===== config.mk =====
export PLATFORM = asap7
export DESIGN_NAME = fx_arb2
export DESIGN_NICKNAME = d
export VERILOG_FILES = /design/src/rtl/fx_arb2.sv
export SDC_FILE = /design/constraint.sdc
export NUM_CORES = 1
export LEC_CHECK = 0
export ABC_AREA = 1
export BUFFER_PORTS_ARGS = -buffer_cell BUFx4_ASAP7_75t_R
export CAP_MARGIN = 20
export CORE_MARGIN = 1.2
export CORE_UTILIZATION = 23
export CORNER = TC
export DETAILED_ROUTE_END_ITERATION = 10
export GPL_ROUTABILITY_DRIVEN = 0
export PLACE_DENSITY_LB_ADDON = 0.12
export SYNTH_ARGS = -nofsm -noshare
export SYNTH_HDL_FRONTEND = slang
export SYNTH_SLANG_ARGS = --single-unit

===== constraint.sdc =====
# times in ps, capacitances in fF
create_clock -name clk_sys -period 240 [get_ports clk_sys]
set_input_delay 12 -clock clk_sys [delete_from_list [all_inputs] [get_ports clk_sys]]
set_output_delay 12 -clock clk_sys [all_outputs]
set_load 5 [all_outputs]

===== src/rtl/fx_arb2.sv =====
// fx_arb2: round-robin arbiter sharing one fx bus between two masters.
// One transaction in flight; write strobes one cycle after grant, reads wait
// RD_LAT cycles for fx_q before acking the owner.
module fx_arb2 #(
  parameter int AW     = 22,
  parameter int DW     = 8,
  parameter int RD_LAT = 2
) (
  input  logic          clk_sys,
  input  logic          rst_n,
  input  logic          m0_req,
  input  logic          m0_we,
  input  logic [AW-1:0] m0_addr,
  input  logic [DW-1:0] m0_wdata,
  output logic          m0_ack,
  output logic [DW-1:0] m0_rdata,
  input  logic          m1_req,
  input  logic          m1_we,
  input  logic [AW-1:0] m1_addr,
  input  logic [DW-1:0] m1_wdata,
  output logic          m1_ack,
  output logic [DW-1:0] m1_rdata,
  output logic          fx_wr,
  output logic [AW-1:0] fx_waddr,
  output logic [DW-1:0] fx_data,
  output logic          fx_rd,
  output logic [AW-1:0] fx_raddr,
  input  logic [DW-1:0] fx_q
);
  typedef enum logic [1:0] {IDLE, ISSUE, WAIT, ACK} state_t;

  localparam logic [3:0] LAT = 4'(RD_LAT);

  state_t        state;
  logic          gnt;       // owner of the transaction in flight (0 = m0)
  logic          last_gnt;  // owner of the last completed transaction
  logic          cmd_we;
  logic [3:0]    cnt;

  logic          win;
  logic          sel_we;
  logic [AW-1:0] sel_addr;
  logic [DW-1:0] sel_wdata;

  // Pick the winner: a lone requester wins, a tie goes to the master not served last.
  always_comb begin
    win = m1_req;
    if (m0_req && m1_req) win = ~last_gnt;
    sel_we    = win ? m1_we    : m0_we;
    sel_addr  = win ? m1_addr  : m0_addr;
    sel_wdata = win ? m1_wdata : m0_wdata;
  end

  // Arbiter FSM. Strobe registers load on the IDLE->ISSUE edge so they are
  // high exactly during ISSUE; address/data go straight into the fx output
  // registers, which double as the latched command and hold between strobes.
  always_ff @(posedge clk_sys or negedge rst_n) begin
    if (!rst_n) begin
      state    <= IDLE;
      gnt      <= 1'b0;
      last_gnt <= 1'b1;
      cmd_we   <= 1'b0;
      cnt      <= '0;
      m0_ack   <= 1'b0;
      m1_ack   <= 1'b0;
      m0_rdata <= '0;
      m1_rdata <= '0;
      fx_wr    <= 1'b0;
      fx_rd    <= 1'b0;
      fx_waddr <= '0;
      fx_data  <= '0;
      fx_raddr <= '0;
    end else begin
      case (state)
        IDLE: begin
          if (m0_req || m1_req) begin
            gnt    <= win;
            cmd_we <= sel_we;
            if (sel_we) begin
              fx_wr    <= 1'b1;
              fx_waddr <= sel_addr;
              fx_data  <= sel_wdata;
            end else begin
              fx_rd    <= 1'b1;
              fx_raddr <= sel_addr;
            end
            state <= ISSUE;
          end
        end
        ISSUE: begin
          fx_wr <= 1'b0;
          fx_rd <= 1'b0;
          if (cmd_we) begin
            m0_ack <= ~gnt;
            m1_ack <= gnt;
            state  <= ACK;
          end else begin
            cnt   <= LAT;
            state <= WAIT;
          end
        end
        WAIT: begin
          cnt <= cnt - 4'd1;
          // Last wait cycle is the one where fx_q is valid.
          if (cnt == 4'd1) begin
            if (gnt) m1_rdata <= fx_q;
            else     m0_rdata <= fx_q;
            m0_ack <= ~gnt;
            m1_ack <= gnt;
            state  <= ACK;
          end
        end
        ACK: begin
          m0_ack   <= 1'b0;
          m1_ack   <= 1'b0;
          last_gnt <= gnt;
          state    <= IDLE;
        end
        default: state <= IDLE;
      endcase
    end
  end
endmodule


; ---- Yosys cells after proc, flatten, opt, wreduce, memory -nomap -nowiden
; Cells that the tools add are included.
; W data, S select, Z words.
[op_classes]
addsub = 1
eq_ne = 10
mux = 22
bitwise = 3
n_reduce_logical = 16
[op_table]
columns = cell, n
row1 = $mux W22, 1
row2 = $reduce_and A3 Y1, 7
row3 = $ne A2 B2 Y1 const B, 6
row4 = $mux W1, 11
row5 = $mux W8, 1
row6 = $pmux W2 S4, 1
row7 = $pmux W4 S2, 1
row8 = $pmux W1 S3, 2
row9 = $reduce_and A2 Y1, 3
row10 = $eq A2 B2 Y1 const B, 2
row11 = $eq A4 B1 Y1 const B, 1
row12 = $mux W2, 2
row13 = $mux W4, 1
row14 = $pmux W1 S2, 2
row15 = $reduce_bool A2 Y1, 2
row16 = $sub A4 B1 Y4 const B, 1
row17 = $not A1 Y1, 3
row18 = $reduce_bool A3 Y1, 1
row19 = $eq A2 B1 Y1 const B, 1
row20 = $logic_not A2 Y1, 1
row21 = $logic_and A1 B1 Y1, 1
row22 = $logic_or A1 B1 Y1, 1
[totals]
ff_bits = 81
out_inout_bits = 72
word_cells = 66

; ---- Logic depth before layout (Yosys ltp)
; Gate-level depths: netlist (run 1).
[logic_depth]
ltp_word = 6
mapped_depth = 8

; ---- Least setup slack after synthesis (run 1)
; OpenSTA, ideal clock, no wires.
[synth_path]
path_kind = reg-to-reg
start = reg state[0]
end = reg m1_rdata[0]
setup_ps = 22.7
t_arrival_ps = 227.6
path_slack_ps = -10.3
stages_incl_launch_ff = 8
n_path_buf = 2
period_less_slack_ps = 250.3
cell_sequence = DFFASRHQNx1 -> INVx3 -> NOR2x2 -> AND3x1 -> BUFx4f -> BUFx12f -> NAND3x1 -> NAND2x1
[synth_via]
elab_chain_len = 2
[synth_lines]
columns = item, line_no
row1 = "start, declared", 34  ; state_t state;
row2 = "start signal, assigned", 59  ; state <= IDLE;
row3 = "start signal, assigned", 87  ; state <= ISSUE;
row4 = "start signal, assigned", 96  ; state <= ACK;
row5 = $eq A2 B2 Y1, 74  ; case (state)
row6 = $reduce_and A3 Y1 (no source line), n/a
row7 = "end signal, assigned", 106  ; if (gnt) m1_rdata <= fx_q;
row8 = "end, declared", 22  ; output logic [DW-1:0] m1_rdata,
; Every way passes these cells.
; A chain may end at the register's enable or synchronous reset.

; ---- Final worst setup path (run 1)
; Ends and elaborated chain as after synthesis.

==> metrics.txt, run 1 <==
# TYPE chip_impl_metric gauge
chip_impl_metric{name="vias",unit=""} 5634
chip_impl_metric{name="final.min_clock_period",unit="ps"} 240.1
chip_impl_metric{name="critical_path_peak_fanout",unit=""} 16
chip_impl_metric{name="slew_at_the_pin_closest_to_its_max_slew_limit",unit="ps"} 134.8
chip_impl_metric{name="cts-buffers-inserted",unit=""} 9
chip_impl_metric{name="drv_cap",unit=""} 0
chip_impl_metric{name="grt_util_all_layers",unit="%"} 5.808
chip_impl_metric{name="antenna-diode-count",unit=""} 0
chip_impl_metric{name="skew",unit="ps"} 4.997
chip_impl_metric{name="place_hpwl",unit="µm"} 1454
chip_impl_metric{name="global_route.overflow_total",unit=""} 0
chip_impl_metric{name="report.final.slew_viol_count",unit=""} 0
chip_impl_info{name="status",value="complete, but fails checks"} 1
chip_impl_metric{name="m4_usage",unit="%"} 2.823
chip_impl_metric{name="htree_num_levels",unit=""} 3
chip_impl_metric{name="die_h",unit="µm"} 20.33
chip_impl_metric{name="grtUsagem3",unit="%"} 11.78
chip_impl_metric{name="cts.reportedPaths.clkPinSlew",unit="ps"} 28
chip_impl_metric{name="post_synth_design_cell_area",unit="µm²"} 73.95
chip_impl_info{name="cts_root_buffer",value="BUFx4_ASAP7_75t_R"} 1
chip_impl_info{name="timing.hold.worst.class",value="input port to flop"} 1
chip_impl_metric{name="synth.ff_latch_count",unit=""} 81
chip_impl_metric{name="drt-wirelength-per-cell",unit="µm"} 1.862
chip_impl_metric{name="die_area",unit="µm²"} 413.3
chip_impl_info{name="grt_setup_unrepaired",value="true"} 1
chip_impl_metric{name="layout-drive-gt1-share",unit="%"} 37.05
chip_impl_metric{name="final_antenna_net_count",unit=""} 0
chip_impl_metric{name="die_width",unit="µm"} 20.33
chip_impl_metric{name="finish.net_count",unit=""} 965
chip_impl_metric{name="initialDrtViolationCount",unit=""} 51
chip_impl_metric{name="clock_tree.buffer_depth",unit=""} 2
chip_impl_info{name="cts_tree",value="done"} 1
chip_impl_metric{name="ir_worst_vdd",unit="mV"} 4.296
chip_impl_metric{name="switching_share",unit="%"} 45.77
chip_impl_metric{name="finalWorstSetupSlack",unit="ps"} -0.1164
chip_impl_metric{name="cellPowerDensity",unit="nW/µm²"} 25130
chip_impl_metric{name="wl",unit="µm"} 1910
chip_impl_metric{name="synth_area_per_cell",unit="µm²"} 0.1335
chip_impl_info{name="startpoint_type",value="flop"} 1
chip_impl_metric{name="critical_path.n_buffers_inverters",unit=""} 3
chip_impl_metric{name="final-hold-violation-count",unit=""} 0
chip_impl_info{name="grt.busiest_layer",value="M2"} 1
chip_impl_metric{name="global_route.usage.m2",unit="%"} 11.98
chip_impl_metric{name="setup_viol",unit=""} 1
chip_impl_info{name="most-common-layout-cells",value="BUFx4_ASAP7_75t_R (154), NAND2x1_ASAP7_75t_R (140), INVx1_ASAP7_75t_R (112)"} 1
chip_impl_metric{name="final.period_utilization",unit="%"} 100.0
chip_impl_metric{name="power.clock.fraction",unit="%"} 10.5
chip_impl_metric{name="placed_instance_area",unit="µm²"} 97.66
chip_impl_metric{name="maxClockFrequency",unit="GHz"} 4.165
chip_impl_metric{name="m3_routed_wirelength",unit="µm"} 911
chip_impl_info{name="critical-path-top-delay-family",value="flip-flops"} 1
chip_impl_metric{name="cp_data_required_time",unit="ps"} 288
chip_impl_metric{name="m2Wirelength",unit="µm"} 726
chip_impl_metric{name="synth_cell_types",unit=""} 28
chip_impl_metric{name="total_leakage_power",unit="nW"} 79.25
chip_impl_metric{name="initial_utilization",unit="%"} 23.57
chip_impl_metric{name="synth.yosys.seq_area_share",unit="%"} 41.52
chip_impl_metric{name="postLayoutCoreUtil",unit="%"} 34.17
chip_impl_metric{name="synth_top_area_share",unit="%"} 41.52
chip_impl_info{name="violations",value="negative setup slack"} 1
chip_impl_metric{name="count_of_buffers_from_port_buffering",unit=""} 145
chip_impl_metric{name="drt_drc_violations_left",unit=""} 0
chip_impl_metric{name="boundaryPins",unit=""} 146
chip_impl_metric{name="power.share.combinational",unit="%"} 63.9
chip_impl_info{name="cpMaxStageDelayCell",value="DFFASRHQNx1_ASAP7_75t_R"} 1
chip_impl_info{name="synth.area.top_cells",value="DFFASRHQNx1_ASAP7_75t_R (42%), NAND2x1_ASAP7_75t_R (17%), OAI21x1_ASAP7_75t_R (17%)"} 1
chip_impl_info{name="most_frequent_standard_cell_in_the_layout_excluding_fill_and_tap_cells",value="BUFx4_ASAP7_75t_R"} 1
chip_impl_metric{name="grt_max_degree",unit=""} 33
chip_impl_metric{name="finalInstanceArea",unit="µm²"} 107.2
chip_impl_metric{name="synth_warnings",unit=""} 1
chip_impl_metric{name="synth_cells",unit=""} 554
chip_impl_info{name="setup.worst_path.end_class",value="flop"} 1
chip_impl_metric{name="timing.critical_path.slowest_cell_delay",unit="ps"} 74
chip_impl_metric{name="drt_pass1_iterations",unit=""} 3
chip_impl_metric{name="m4_wirelength",unit="µm"} 186
chip_impl_metric{name="relative_slew_slack",unit="%"} 57.88
chip_impl_metric{name="avgViaCountPerCell",unit=""} 5.491
chip_impl_metric{name="std_cell_rows",unit=""} 65
chip_impl_info{name="worst-setup-path-type",value="flop to flop"} 1
chip_impl_info{name="yosys.area.top_type",value="DFFASRHQNx1_ASAP7_75t_R"} 1
chip_impl_metric{name="p_sw",unit="mW"} 1.233
chip_impl_metric{name="design.core.area",unit="µm²"} 313.7
chip_impl_metric{name="power.share.sequential",unit="%"} 25.7
chip_impl_metric{name="cts.sinks",unit=""} 81
chip_impl_metric{name="via_count_of_the_first_global_routing_pass",unit=""} 5650
chip_impl_metric{name="global_route_wire_length_before_repair",unit="µm"} 3003
chip_impl_info{name="crit_path_cell_trace",value="BUFx3, INVx3, NOR2x2, AND3x1, BUFx10, NAND3x1, NAND2x1"} 1
chip_impl_metric{name="areaGrowthSynthToFinish",unit="%"} 44.95
chip_impl_metric{name="p_int",unit="mW"} 1.461
chip_impl_metric{name="clk-insertion-delay-late",unit="ps"} 67
chip_impl_metric{name="worstPathArrival",unit="ps"} 288
metal layers:
metal	vias up	share of wire, %
M7	-	0
M6	0	0
M5	2	4.5
M4	80	9.7
M3	261	48
M2	3037	38
M1	2254	-
power by group through the flow:
stage | registers [mW] | clock network (mW) | logic, mW
6_report | 0.691 | 0.282 | 1.72
5_1_grt | 0.700 | 0.304 | 1.81
4_1_cts | 0.693 | 0.291 | 1.69
3_5_place_dp | 0.707 | 0 | 1.65
3_3_place_gp | 0.707 | 0 | 1.65
2_1_floorplan | 0.699 | 0 | 1.18
kinds of logic after synthesis:
| kind of cell | count (synthesis) | share of synthesized area, % |
|---|---|---|
| other cells | 1 | 0.05915 |
| compound gates | 125 | 19.42 |
| buf+inv | 148 | 12.11 |
| xor+xnor | 2 | 0.4338 |
| flops | 81 | 41.52 |
| simple gates | 197 | 26.46 |
what timing repair did:
| item | 4_1_cts | 5_1_grt |
|---|---|---|
| gates resized for setup | 1 | 14 |
| endpoints found under the hold margin | 97 | 1 |
| hold buffers | 80 | 1 |
| pin swaps | 2 | 8 |
| setup buffers | 2 | 5 |
| endpoints found under the setup margin | 21 | 63 |
| gates cloned | 0 | 1 |
cells in the mapped netlist:
master	number
AND2x2_ASAP7_75t_R	1
AND3x1_ASAP7_75t_R	2
AO21x1_ASAP7_75t_R	7
AOI21x1_ASAP7_75t_R	7
BUFx12f_ASAP7_75t_R	2
BUFx2_ASAP7_75t_R	5
BUFx3_ASAP7_75t_R	13
BUFx4f_ASAP7_75t_R	2
BUFx5_ASAP7_75t_R	1
BUFx6f_ASAP7_75t_R	10
DFFASRHQNx1_ASAP7_75t_R	81
INVx1_ASAP7_75t_R	112
INVx2_ASAP7_75t_R	1
INVx3_ASAP7_75t_R	1
INVx4_ASAP7_75t_R	1
NAND2x1_ASAP7_75t_R	146
NAND2x2_ASAP7_75t_R	19
NAND3x1_ASAP7_75t_R	16
NOR2x1_ASAP7_75t_R	10
NOR2x2_ASAP7_75t_R	1
OA21x2_ASAP7_75t_R	3
OAI21x1_ASAP7_75t_R	107
OAI22x1_ASAP7_75t_R	1
OR2x2_ASAP7_75t_R	1
OR3x1_ASAP7_75t_R	1
TIEHIx1_ASAP7_75t_R	1
XNOR2x2_ASAP7_75t_R	1
XOR2x2_ASAP7_75t_R	1
sequential cells by signal, summed over array words and instances (netlist names):
signal,count
fx_raddr,22
fx_rd,1
gnt,1
m1_rdata,8
last_gnt,1
state,2
fx_waddr,22
cmd_we,1
fx_data,8
m0_rdata,8
cnt,4
fx_wr,1
m0_ack,1
m1_ack,1
stage by stage:
step           power (mW)  hold WS (ps)  setup WS, ps  setup TNS [ps]  std cells
5_1_grt             2.813        0.1136        -8.091          -257.2       1026
2_1_floorplan       1.879        -14.67        -3.751          -78.74        634
4_1_cts             2.675         1.082         1.214               0       1019
6_report            2.693         4.872       -0.1164         -0.1164       1026
3_3_place_gp        2.353         31.40         3.435               0        921
3_5_place_dp        2.361         31.29       -0.2580         -0.3554        921
worst register-to-register path, delay by kind of cell, from the launching register on:
kind | cells | stage delay (ps)
and+or+nand+nor | 4 | 80
DFF | 1 | 74
buffers and inverters | 3 | 68
final timing paths:
check	startpoint	end	slack, ps	cells past startpoint
worst min-delay path	m0_req	state[0]	5	4
worst max register to register	state[0]	m1_rdata[0]	-0.1	7
worst min register to register	fx_wr	fx_wr	58	1
max in group asynchronous	rst_n	last_gnt	129	5
min in group asynchronous	rst_n	m0_rdata[7]	13	5
worst max-delay path	state[0]	m1_rdata[0]	-0.1	7
area by class of cell:
type	instances	area, µm²
fillers	1505	206.5
multi-input cells	324	34.66
flip-flops and latches	81	30.71
repair buffers	279	27.47
inverters	115	5.118
well taps	130	3.791
tie cells	81	3.543
clock buffers	13	1.677
clock inverters	3	0.2333
Power figures use the tool's default switching activity.
==> run 2, diff against run 1 <==
--- a/config.mk
+++ b/config.mk
@@ -8,8 +8,9 @@
 export ABC_AREA = 1
 export BUFFER_PORTS_ARGS = -buffer_cell BUFx4_ASAP7_75t_R
 export CAP_MARGIN = 20
+export CORE_ASPECT_RATIO = 1.5
 export CORE_MARGIN = 1.2
-export CORE_UTILIZATION = 23
+export CORE_UTILIZATION = 50
 export CORNER = TC
 export DETAILED_ROUTE_END_ITERATION = 10
 export GPL_ROUTABILITY_DRIVEN = 0
==> run 2 against run 1 <==
Compared with the run above:
- the run still ends with negative setup slack unresolved
- register-to-register slack got worse by 2 ps
- worst hold slack got worse by 0.10 ps
- routed wire length decreased by 12%
- sequential cell count unchanged
- design area decreased by 2.5%
- total power decreased by 3.9%
- via count decreased by 0.92%
- clock skew decreased by 0.34 ps
- global-route usage increased by 3.9 points
- critical endpoint is now fx_waddr[6]
- cell count decreased by 3.3%
==> metrics.txt, run 2 (same netlist as run 1, synthesis figures left out) <==
# TYPE chip_impl_metric gauge
chip_impl_info{name="status",value="complete, but fails checks"} 1
chip_impl_info{name="violations",value="negative setup slack"} 1
chip_impl_metric{name="grt_util_all_layers",unit="%"} 9.723
chip_impl_metric{name="final.period_utilization",unit="%"} 100.9
chip_impl_metric{name="die_area",unit="µm²"} 213.2
chip_impl_metric{name="antenna-diode-count",unit=""} 0
chip_impl_metric{name="setup_viol",unit=""} 7
chip_impl_metric{name="final_antenna_net_count",unit=""} 0
chip_impl_metric{name="final.min_clock_period",unit="ps"} 242.2
chip_impl_metric{name="count_of_buffers_from_port_buffering",unit=""} 145
chip_impl_metric{name="m3_routed_wirelength",unit="µm"} 939
chip_impl_metric{name="global_route.overflow_total",unit=""} 0
chip_impl_metric{name="wl",unit="µm"} 1676
chip_impl_metric{name="setup_tns",unit="ps"} -7.667
chip_impl_metric{name="worstPathArrival",unit="ps"} 289
chip_impl_metric{name="via_count_of_the_first_global_routing_pass",unit=""} 5697
chip_impl_info{name="reg_top3",value="fx_raddr x22, fx_waddr x22"} 1
chip_impl_metric{name="number_of_cells_on_the_worst_reg_to_reg_path",unit=""} 6
chip_impl_metric{name="die_width",unit="µm"} 12.33
chip_impl_metric{name="layout-drive-gt1-share",unit="%"} 35.97
chip_impl_metric{name="cts.reportedPaths.clkPinSlew",unit="ps"} 24
chip_impl_metric{name="final-hold-violation-count",unit=""} 0
chip_impl_metric{name="die_h",unit="µm"} 17.29
chip_impl_metric{name="design.core.area",unit="µm²"} 144.1
chip_impl_metric{name="skew",unit="ps"} 4.655
chip_impl_info{name="cpMaxStageDelayCell",value="DFFASRHQNx1_ASAP7_75t_R"} 1
chip_impl_metric{name="place_hpwl",unit="µm"} 1280
chip_impl_metric{name="timing.critical_path.slowest_cell_delay",unit="ps"} 72
chip_impl_info{name="setup.worst_path.end_class",value="flop"} 1
chip_impl_info{name="grt_setup_unrepaired",value="true"} 1
chip_impl_metric{name="total_leakage_power",unit="nW"} 75.94
chip_impl_info{name="worst_setup_path_endpoint",value="fx_waddr[6]"} 1
chip_impl_metric{name="cellPowerDensity",unit="nW/µm²"} 24770
chip_impl_metric{name="critical_path_peak_fanout",unit=""} 11
chip_impl_metric{name="maxClockFrequency",unit="GHz"} 4.128
chip_impl_metric{name="ir_worst_vdd",unit="mV"} 10.41
chip_impl_metric{name="grt_max_degree",unit=""} 43
chip_impl_metric{name="post-place-ws",unit="ps"} -3.885
chip_impl_metric{name="finish.net_count",unit=""} 953
chip_impl_metric{name="initialDrtViolationCount",unit=""} 68
chip_impl_info{name="most-common-layout-cells",value="BUFx4_ASAP7_75t_R (154), NAND2x1_ASAP7_75t_R (143), INVx1_ASAP7_75t_R (111)"} 1
chip_impl_metric{name="cts-buffers-inserted",unit=""} 9
chip_impl_metric{name="avgViaCountPerCell",unit=""} 5.627
chip_impl_metric{name="clock_tree.buffer_depth",unit=""} 2
chip_impl_metric{name="areaGrowthSynthToFinish",unit="%"} 41.30
chip_impl_metric{name="clk-insertion-delay-late",unit="ps"} 64
chip_impl_info{name="cts_root_buffer",value="BUFx4_ASAP7_75t_R"} 1
chip_impl_metric{name="cp_data_required_time",unit="ps"} 286
chip_impl_metric{name="postLayoutCoreUtil",unit="%"} 72.53
chip_impl_metric{name="drt_drc_violations_left",unit=""} 0
chip_impl_metric{name="drt_pass1_iterations",unit=""} 4
chip_impl_metric{name="report.final.slew_viol_count",unit=""} 0
chip_impl_info{name="timing.hold.worst.class",value="input port to flop"} 1
chip_impl_info{name="crit_path_cell_trace",value="OAI21x1, NAND2x1, AOI21x1, BUFx6f, NAND2x1, NAND2x1"} 1
chip_impl_metric{name="drt-wirelength-per-cell",unit="µm"} 1.690
chip_impl_info{name="worst-setup-path-type",value="flop to flop"} 1
chip_impl_metric{name="initial_utilization",unit="%"} 51.33
chip_impl_metric{name="m4_wirelength",unit="µm"} 141
chip_impl_metric{name="finalWorstSetupSlack",unit="ps"} -2.221
chip_impl_metric{name="slew_at_the_pin_closest_to_its_max_slew_limit",unit="ps"} 189.6
chip_impl_metric{name="cts.sinks",unit=""} 81
chip_impl_info{name="startpoint_type",value="flop"} 1
chip_impl_metric{name="global_route_wire_length_before_repair",unit="µm"} 2694
chip_impl_info{name="r2r_end",value="fx_waddr[6]"} 1
chip_impl_metric{name="m2Wirelength",unit="µm"} 504
chip_impl_info{name="startpoint_of_the_worst_slack_reg_to_reg_timing_path",value="last_gnt"} 1
chip_impl_info{name="critical_path.startpoint",value="last_gnt"} 1
chip_impl_info{name="most_frequent_standard_cell_in_the_layout_excluding_fill_and_tap_cells",value="BUFx4_ASAP7_75t_R"} 1
chip_impl_info{name="cts_tree",value="done"} 1
chip_impl_metric{name="htree_num_levels",unit=""} 3
chip_impl_info{name="critPathMostFrequentCell",value="NAND2x1_ASAP7_75t_R"} 1
chip_impl_metric{name="std_cell_rows",unit=""} 54
chip_impl_metric{name="holdWs",unit="ps"} 4.772
chip_impl_metric{name="vias",unit=""} 5582
chip_impl_metric{name="boundaryPins",unit=""} 146
chip_impl_metric{name="final.fill_count",unit=""} 745
chip_impl_metric{name="reg2reg_setup_slack",unit="ps"} -2
chip_impl_metric{name="relative_slew_slack",unit="%"} 40.75
chip_impl_metric{name="drv_cap",unit=""} 0
==> run 2: final cells by class <==
| cell class | instances | area [µm²] | share of cell area (%) |
|---|---|---|---|
| inverters | 115 | 5.132 | 4.911 |
| tie cells | 81 | 3.543 | 3.391 |
| clock buffers | 13 | 1.575 | 1.507 |
| multi-input cells | 324 | 34.48 | 33.00 |
| clock inverters | 3 | 0.2479 | 0.2372 |
| well taps | 108 | 3.149 | 3.014 |
| repair buffers | 267 | 25.66 | 24.56 |
| flip-flops and latches | 81 | 30.71 | 29.38 |
==> run 2: worst max-delay path, delay by kind of cell, from the launching register on <==
| kind | cells | cell delay (ps) |
|---|---|---|
| buffers and inverters | 1 | 34 |
| AND/OR/NAND/NOR | 3 | 50 |
| flip-flops | 1 | 72 |
| AO/OA/AOI/OAI | 2 | 66 |
==> run 2: metal layers <==
metal | GRT usage (%) | part of all wire [%]
M7 | 0 | 0
M6 | 0 | 0
M5 | 3.618 | 5.4
M4 | 3.781 | 8.4
M3 | 22.40 | 56
M2 | 17.22 | 30
==> run 2: timing repair <==
item	CTS	global route
pin swaps	1	10
cloned	0	2
setup buffers	1	4
endpoints found under the hold margin	108	0
setup endpoints to repair	33	65
hold buffers	81	0
gates resized for setup	3	10
==> run 2: through the flow <==
step / area, µm² / std cells / total power [mW]
floorplan: 77.77 / 634 / 1.879
global placement: 95.70 / 888 / 2.278
detailed placement: 95.70 / 888 / 2.295
CTS: 103.6 / 986 / 2.581
global route: 104.5 / 992 / 2.686
finish: 104.5 / 992 / 2.588
==> run 2: power breakdown <==
part / internal [mW] / switching (mW)
combinational: 0.637 / 0.992
clock: 0.126 / 0.138
sequential: 0.625 / 0.0690
total: 1.39 / 1.20
==> run 2: worst min path at each step <==
| stage | start | to | slack [ps] | depth (start not counted) |
|---|---|---|---|---|
| 2_1_floorplan | rst_n | last_gnt | -15 | 0 |
| 3_3_place_gp | rst_n | m1_rdata[6] | 35 | 1 |
| 3_5_place_dp | rst_n | m1_rdata[6] | 37 | 1 |
| 4_1_cts | m0_req | state[0] | 4 | 4 |
| 5_1_grt | m0_req | state[0] | 4 | 4 |
| 6_report | m0_req | state[0] | 5 | 4 |
==> run 3, diff against run 2 <==
--- a/config.mk
+++ b/config.mk
@@ -5,12 +5,11 @@
 export SDC_FILE = /design/constraint.sdc
 export NUM_CORES = 1
 export LEC_CHECK = 0
-export ABC_AREA = 1
 export BUFFER_PORTS_ARGS = -buffer_cell BUFx4_ASAP7_75t_R
 export CAP_MARGIN = 20
 export CORE_ASPECT_RATIO = 1.5
 export CORE_MARGIN = 1.2
-export CORE_UTILIZATION = 50
+export CORE_UTILIZATION = 48
 export CORNER = TC
 export DETAILED_ROUTE_END_ITERATION = 10
 export GPL_ROUTABILITY_DRIVEN = 0
==> run 3 against run 2 <==
Compared with the run above:
- clock-buffer cell count fell by 2
- area after synthesis shrank 17%
- critical path depth decreased by 1
- combinational power shrank 14%
- critical path type unchanged
- largest power group unchanged
- largest cell class is now registers
- global-route usage is 1.0 points higher
- utilization is 5.9 points higher
- routed wire length down 1.3%
- sequential power up 23%
- cell count shrank 7.3%
- critical endpoint is now fx_data[5]
- setup slack lost 7.2 ps
- synthesized cell count down 24%
- the flow still finishes with violations (negative setup slack)
==> metrics.txt, run 3 <==
# TYPE chip_impl_metric gauge
chip_impl_info{name="status",value="complete, but fails checks"} 1
chip_impl_info{name="violations",value="negative setup slack"} 1
chip_impl_metric{name="die_area",unit="µm²"} 189.2
chip_impl_metric{name="via_count_of_the_first_global_routing_pass",unit=""} 5325
chip_impl_metric{name="drt_drc_violations_left",unit=""} 0
chip_impl_info{name="synth.most_common_cell",value="INVx1_ASAP7_75t_R"} 1
chip_impl_metric{name="count_of_buffers_from_port_buffering",unit=""} 145
chip_impl_metric{name="die_width",unit="µm"} 11.64
chip_impl_metric{name="cp_data_required_time",unit="ps"} 297
chip_impl_metric{name="antenna-diode-count",unit=""} 0
chip_impl_metric{name="finalInstanceArea",unit="µm²"} 97.22
chip_impl_metric{name="initial_utilization",unit="%"} 49.59
chip_impl_info{name="reg_top3",value="fx_raddr x22, fx_waddr x22"} 1
chip_impl_metric{name="timing.critical_path.slowest_cell_delay",unit="ps"} 74
chip_impl_info{name="grt_setup_unrepaired",value="true"} 1
chip_impl_metric{name="final-hold-violation-count",unit=""} 0
chip_impl_metric{name="avgViaCountPerCell",unit=""} 5.973
chip_impl_info{name="most-common-layout-cells",value="BUFx4_ASAP7_75t_R (154), BUFx2_ASAP7_75t_R (141), INVx1_ASAP7_75t_R (103)"} 1
chip_impl_info{name="synthFlopType",value="DFFASRHQNx1_ASAP7_75t_R"} 1
chip_impl_info{name="cts_tree",value="done"} 1
chip_impl_info{name="cpMaxStageDelayCell",value="DFFASRHQNx1_ASAP7_75t_R"} 1
chip_impl_metric{name="synth_cell_types",unit=""} 31
chip_impl_info{name="critical_path.startpoint",value="last_gnt"} 1
chip_impl_metric{name="report.final.slew_viol_count",unit=""} 0
chip_impl_metric{name="initialDrtViolationCount",unit=""} 144
chip_impl_metric{name="areaGrowthSynthToFinish",unit="%"} 58.20
chip_impl_metric{name="layout-drive-gt1-share",unit="%"} 47.68
chip_impl_metric{name="synth.ff_latch_count",unit=""} 81
chip_impl_info{name="startpoint_type",value="flop"} 1
chip_impl_metric{name="clk-insertion-delay-late",unit="ps"} 63
chip_impl_metric{name="post_synth_design_cell_area",unit="µm²"} 61.46
chip_impl_metric{name="grt_max_degree",unit=""} 47
chip_impl_metric{name="global_route.overflow_total",unit=""} 0
chip_impl_metric{name="place_hpwl",unit="µm"} 1117
chip_impl_metric{name="setup_viol",unit=""} 31
chip_impl_info{name="worst_hold_startpoint",value="m0_req"} 1
chip_impl_metric{name="slew_at_the_pin_closest_to_its_max_slew_limit",unit="ps"} 220.3
chip_impl_metric{name="grt_util_all_layers",unit="%"} 10.72
chip_impl_metric{name="boundaryPins",unit=""} 146
chip_impl_metric{name="finish.net_count",unit=""} 890
chip_impl_metric{name="worstPathArrival",unit="ps"} 307
chip_impl_info{name="startpoint_of_the_worst_slack_reg_to_reg_timing_path",value="last_gnt"} 1
chip_impl_info{name="synth_commonest_cells",value="INVx1_ASAP7_75t_R (103), DFFASRHQNx1_ASAP7_75t_R (81), AOI21x1_ASAP7_75t_R (54), OAI22x1_ASAP7_75t_R (31), NAND2x1_ASAP7_75t_R (27)"} 1
chip_impl_metric{name="wl",unit="µm"} 1655
chip_impl_metric{name="drt_pass1_iterations",unit=""} 4
chip_impl_metric{name="vias",unit=""} 5495
chip_impl_metric{name="critical_path_peak_fanout",unit=""} 20
chip_impl_metric{name="design.core.area",unit="µm²"} 123.9
chip_impl_metric{name="synth_area_per_cell",unit="µm²"} 0.1453
chip_impl_metric{name="finalWorstSetupSlack",unit="ps"} -9.399
chip_impl_metric{name="placed_instance_area",unit="µm²"} 83.72
chip_impl_metric{name="clock_tree.buffer_depth",unit=""} 2
chip_impl_metric{name="synth_warnings",unit=""} 1
chip_impl_info{name="yosys.area.top_type",value="DFFASRHQNx1_ASAP7_75t_R"} 1
chip_impl_metric{name="drv_cap",unit=""} 0
chip_impl_metric{name="skew",unit="ps"} 3.945
chip_impl_metric{name="maxClockFrequency",unit="GHz"} 4.010
chip_impl_metric{name="final.min_clock_period",unit="ps"} 249.4
chip_impl_metric{name="std_cell_rows",unit=""} 50
chip_impl_metric{name="htree_num_levels",unit=""} 3
chip_impl_metric{name="synth_top_area_share",unit="%"} 49.96
chip_impl_metric{name="post-place-ws",unit="ps"} -14.18
chip_impl_metric{name="drt-wirelength-per-cell",unit="µm"} 1.799
chip_impl_metric{name="cts.sinks",unit=""} 81
chip_impl_metric{name="cts.reportedPaths.clkPinSlew",unit="ps"} 24
chip_impl_info{name="setup.worst_path.end_class",value="flop"} 1
chip_impl_metric{name="ir_worst_vdd",unit="mV"} 8.064
chip_impl_metric{name="synth.yosys.seq_area_share",unit="%"} 49.96
chip_impl_metric{name="cts-buffers-inserted",unit=""} 9
chip_impl_info{name="crit_path_cell_trace",value="AND2x2, OR5x1, BUFx10, OAI22x1, AOI21x1"} 1
chip_impl_info{name="most_frequent_standard_cell_in_the_layout_excluding_fill_and_tap_cells",value="BUFx4_ASAP7_75t_R"} 1
chip_impl_metric{name="relative_slew_slack",unit="%"} 31.17
chip_impl_info{name="cts_root_buffer",value="BUFx4_ASAP7_75t_R"} 1
chip_impl_metric{name="number_of_cells_on_the_worst_reg_to_reg_path",unit=""} 5
chip_impl_metric{name="async_reset_ff_share",unit="%"} 100.0
chip_impl_metric{name="whs_path_depth",unit=""} 4
chip_impl_info{name="timing.hold.worst.class",value="input port to flop"} 1
chip_impl_info{name="synth.area.top_cells",value="DFFASRHQNx1_ASAP7_75t_R (50%), AOI21x1_ASAP7_75t_R (10%), OAI22x1_ASAP7_75t_R (7.4%)"} 1
chip_impl_metric{name="final_antenna_net_count",unit=""} 0
chip_impl_metric{name="final.period_utilization",unit="%"} 103.9
chip_impl_metric{name="final.fill_count",unit=""} 564
chip_impl_metric{name="die_h",unit="µm"} 16.26
chip_impl_metric{name="cellPowerDensity",unit="nW/µm²"} 25670
chip_impl_metric{name="synth_cells",unit=""} 423
chip_impl_metric{name="global_route_wire_length_before_repair",unit="µm"} 2636
chip_impl_metric{name="total_leakage_power",unit="nW"} 76.50
chip_impl_info{name="worst-setup-path-type",value="flop to flop"} 1
## run 3: cell count changes in the layout (fill, tap and decap cells not counted), sizes merged, moves of 11 or more
| cell | delta |
|---|---|
| AND2 | +11 |
| AO21 | +14 |
| AOI21 | +47 |
| BUF | +54 |
| NAND2 | -137 |
| NAND3 | -16 |
| OA211 | +26 |
| OAI21 | -103 |
| OAI22 | +30 |
## run 3: kinds of logic (layout without fill, tap and decap cells)
family                 Yosys count  after routing  synth area share [%]
flip-flops                      81             81                 49.96
XOR/XNOR                         1              1                0.2610
AO/OA/AOI/OAI                  144            144                 28.00
AND/OR/NAND/NOR                 68             70                 10.63
other                            1             81               0.07117
buffers and inverters          128            443                 11.08
## run 3: cell type report
type | count | area, µm² | share of cell area [%]
sequential | 81 | 30.71 | 31.58
clock buffer | 11 | 1.298 | 1.335
inverter | 105 | 4.622 | 4.754
tap | 100 | 2.916 | 2.999
tie | 81 | 3.543 | 3.644
multi-input combinational | 215 | 24.30 | 25.00
timing repair buffer | 323 | 29.51 | 30.35
clock inverter | 4 | 0.3208 | 0.3299
## run 3: repair_timing
item	4_1_cts	5_1_grt
pin swaps	2	8
hold endpoints to repair	115	0
endpoints found under the setup margin	22	63
setup buffers	2	4
hold buffers	141	0
resized for setup	6	9
cloned	1	3
## run 3: per-stage QoR
| step | total power [mW] | setup TNS (ps) | hold slack [ps] | utilization, % | instances |
|---|---|---|---|---|---|
| floorplan | 1.707 | -31.82 | -14.67 | - | 503 |
| global placement | 2.163 | -97.20 | 36.54 | 67.55 | 754 |
| detailed placement | 2.178 | -212.4 | 35.57 | 67.55 | 754 |
| CTS | 2.465 | -22.15 | 6.740 | 77.58 | 913 |
| global route | 2.582 | -275.8 | 5.106 | 78.45 | 920 |
| finish | 2.495 | -95.81 | 9.064 | 78.45 | 920 |
## run 3: critical path: cells and delay by family, from the launching register on
kind	cells	cell delay, ps
AND/OR/NAND/NOR	2	86
buffers and inverters	1	36
flip-flops	1	74
AO/OA/AOI/OAI	2	38
## run 3: worst paths after layout
| kind | slack (ps) | end |
|---|---|---|
| worst max-delay path | -9 | fx_data[5] |
| worst min register to register | 57 | fx_waddr[20] |
| worst max register to register | -9 | fx_data[5] |
| min in group asynchronous | 13 | last_gnt |
| max in group asynchronous | 132 | fx_raddr[15] |
| worst min-delay path | 9 | gnt |
## run 3: power breakdown
part	switching, mW	internal, mW	leakage (nW)
clock	0.136	0.106	1.98
sequential	0.160	0.691	14.7
combinational	0.744	0.657	59.8
total	1.04	1.45	76.5
## run 3: routing by layer
metal	routed length, µm	global-route usage [%]	vias to the layer above
M7	0	0	-
M6	0	0	0
M5	91	3.944	0
M4	183	3.095	92
M3	879	23.33	409
M2	501	21.76	2922
M1	-	-	2072
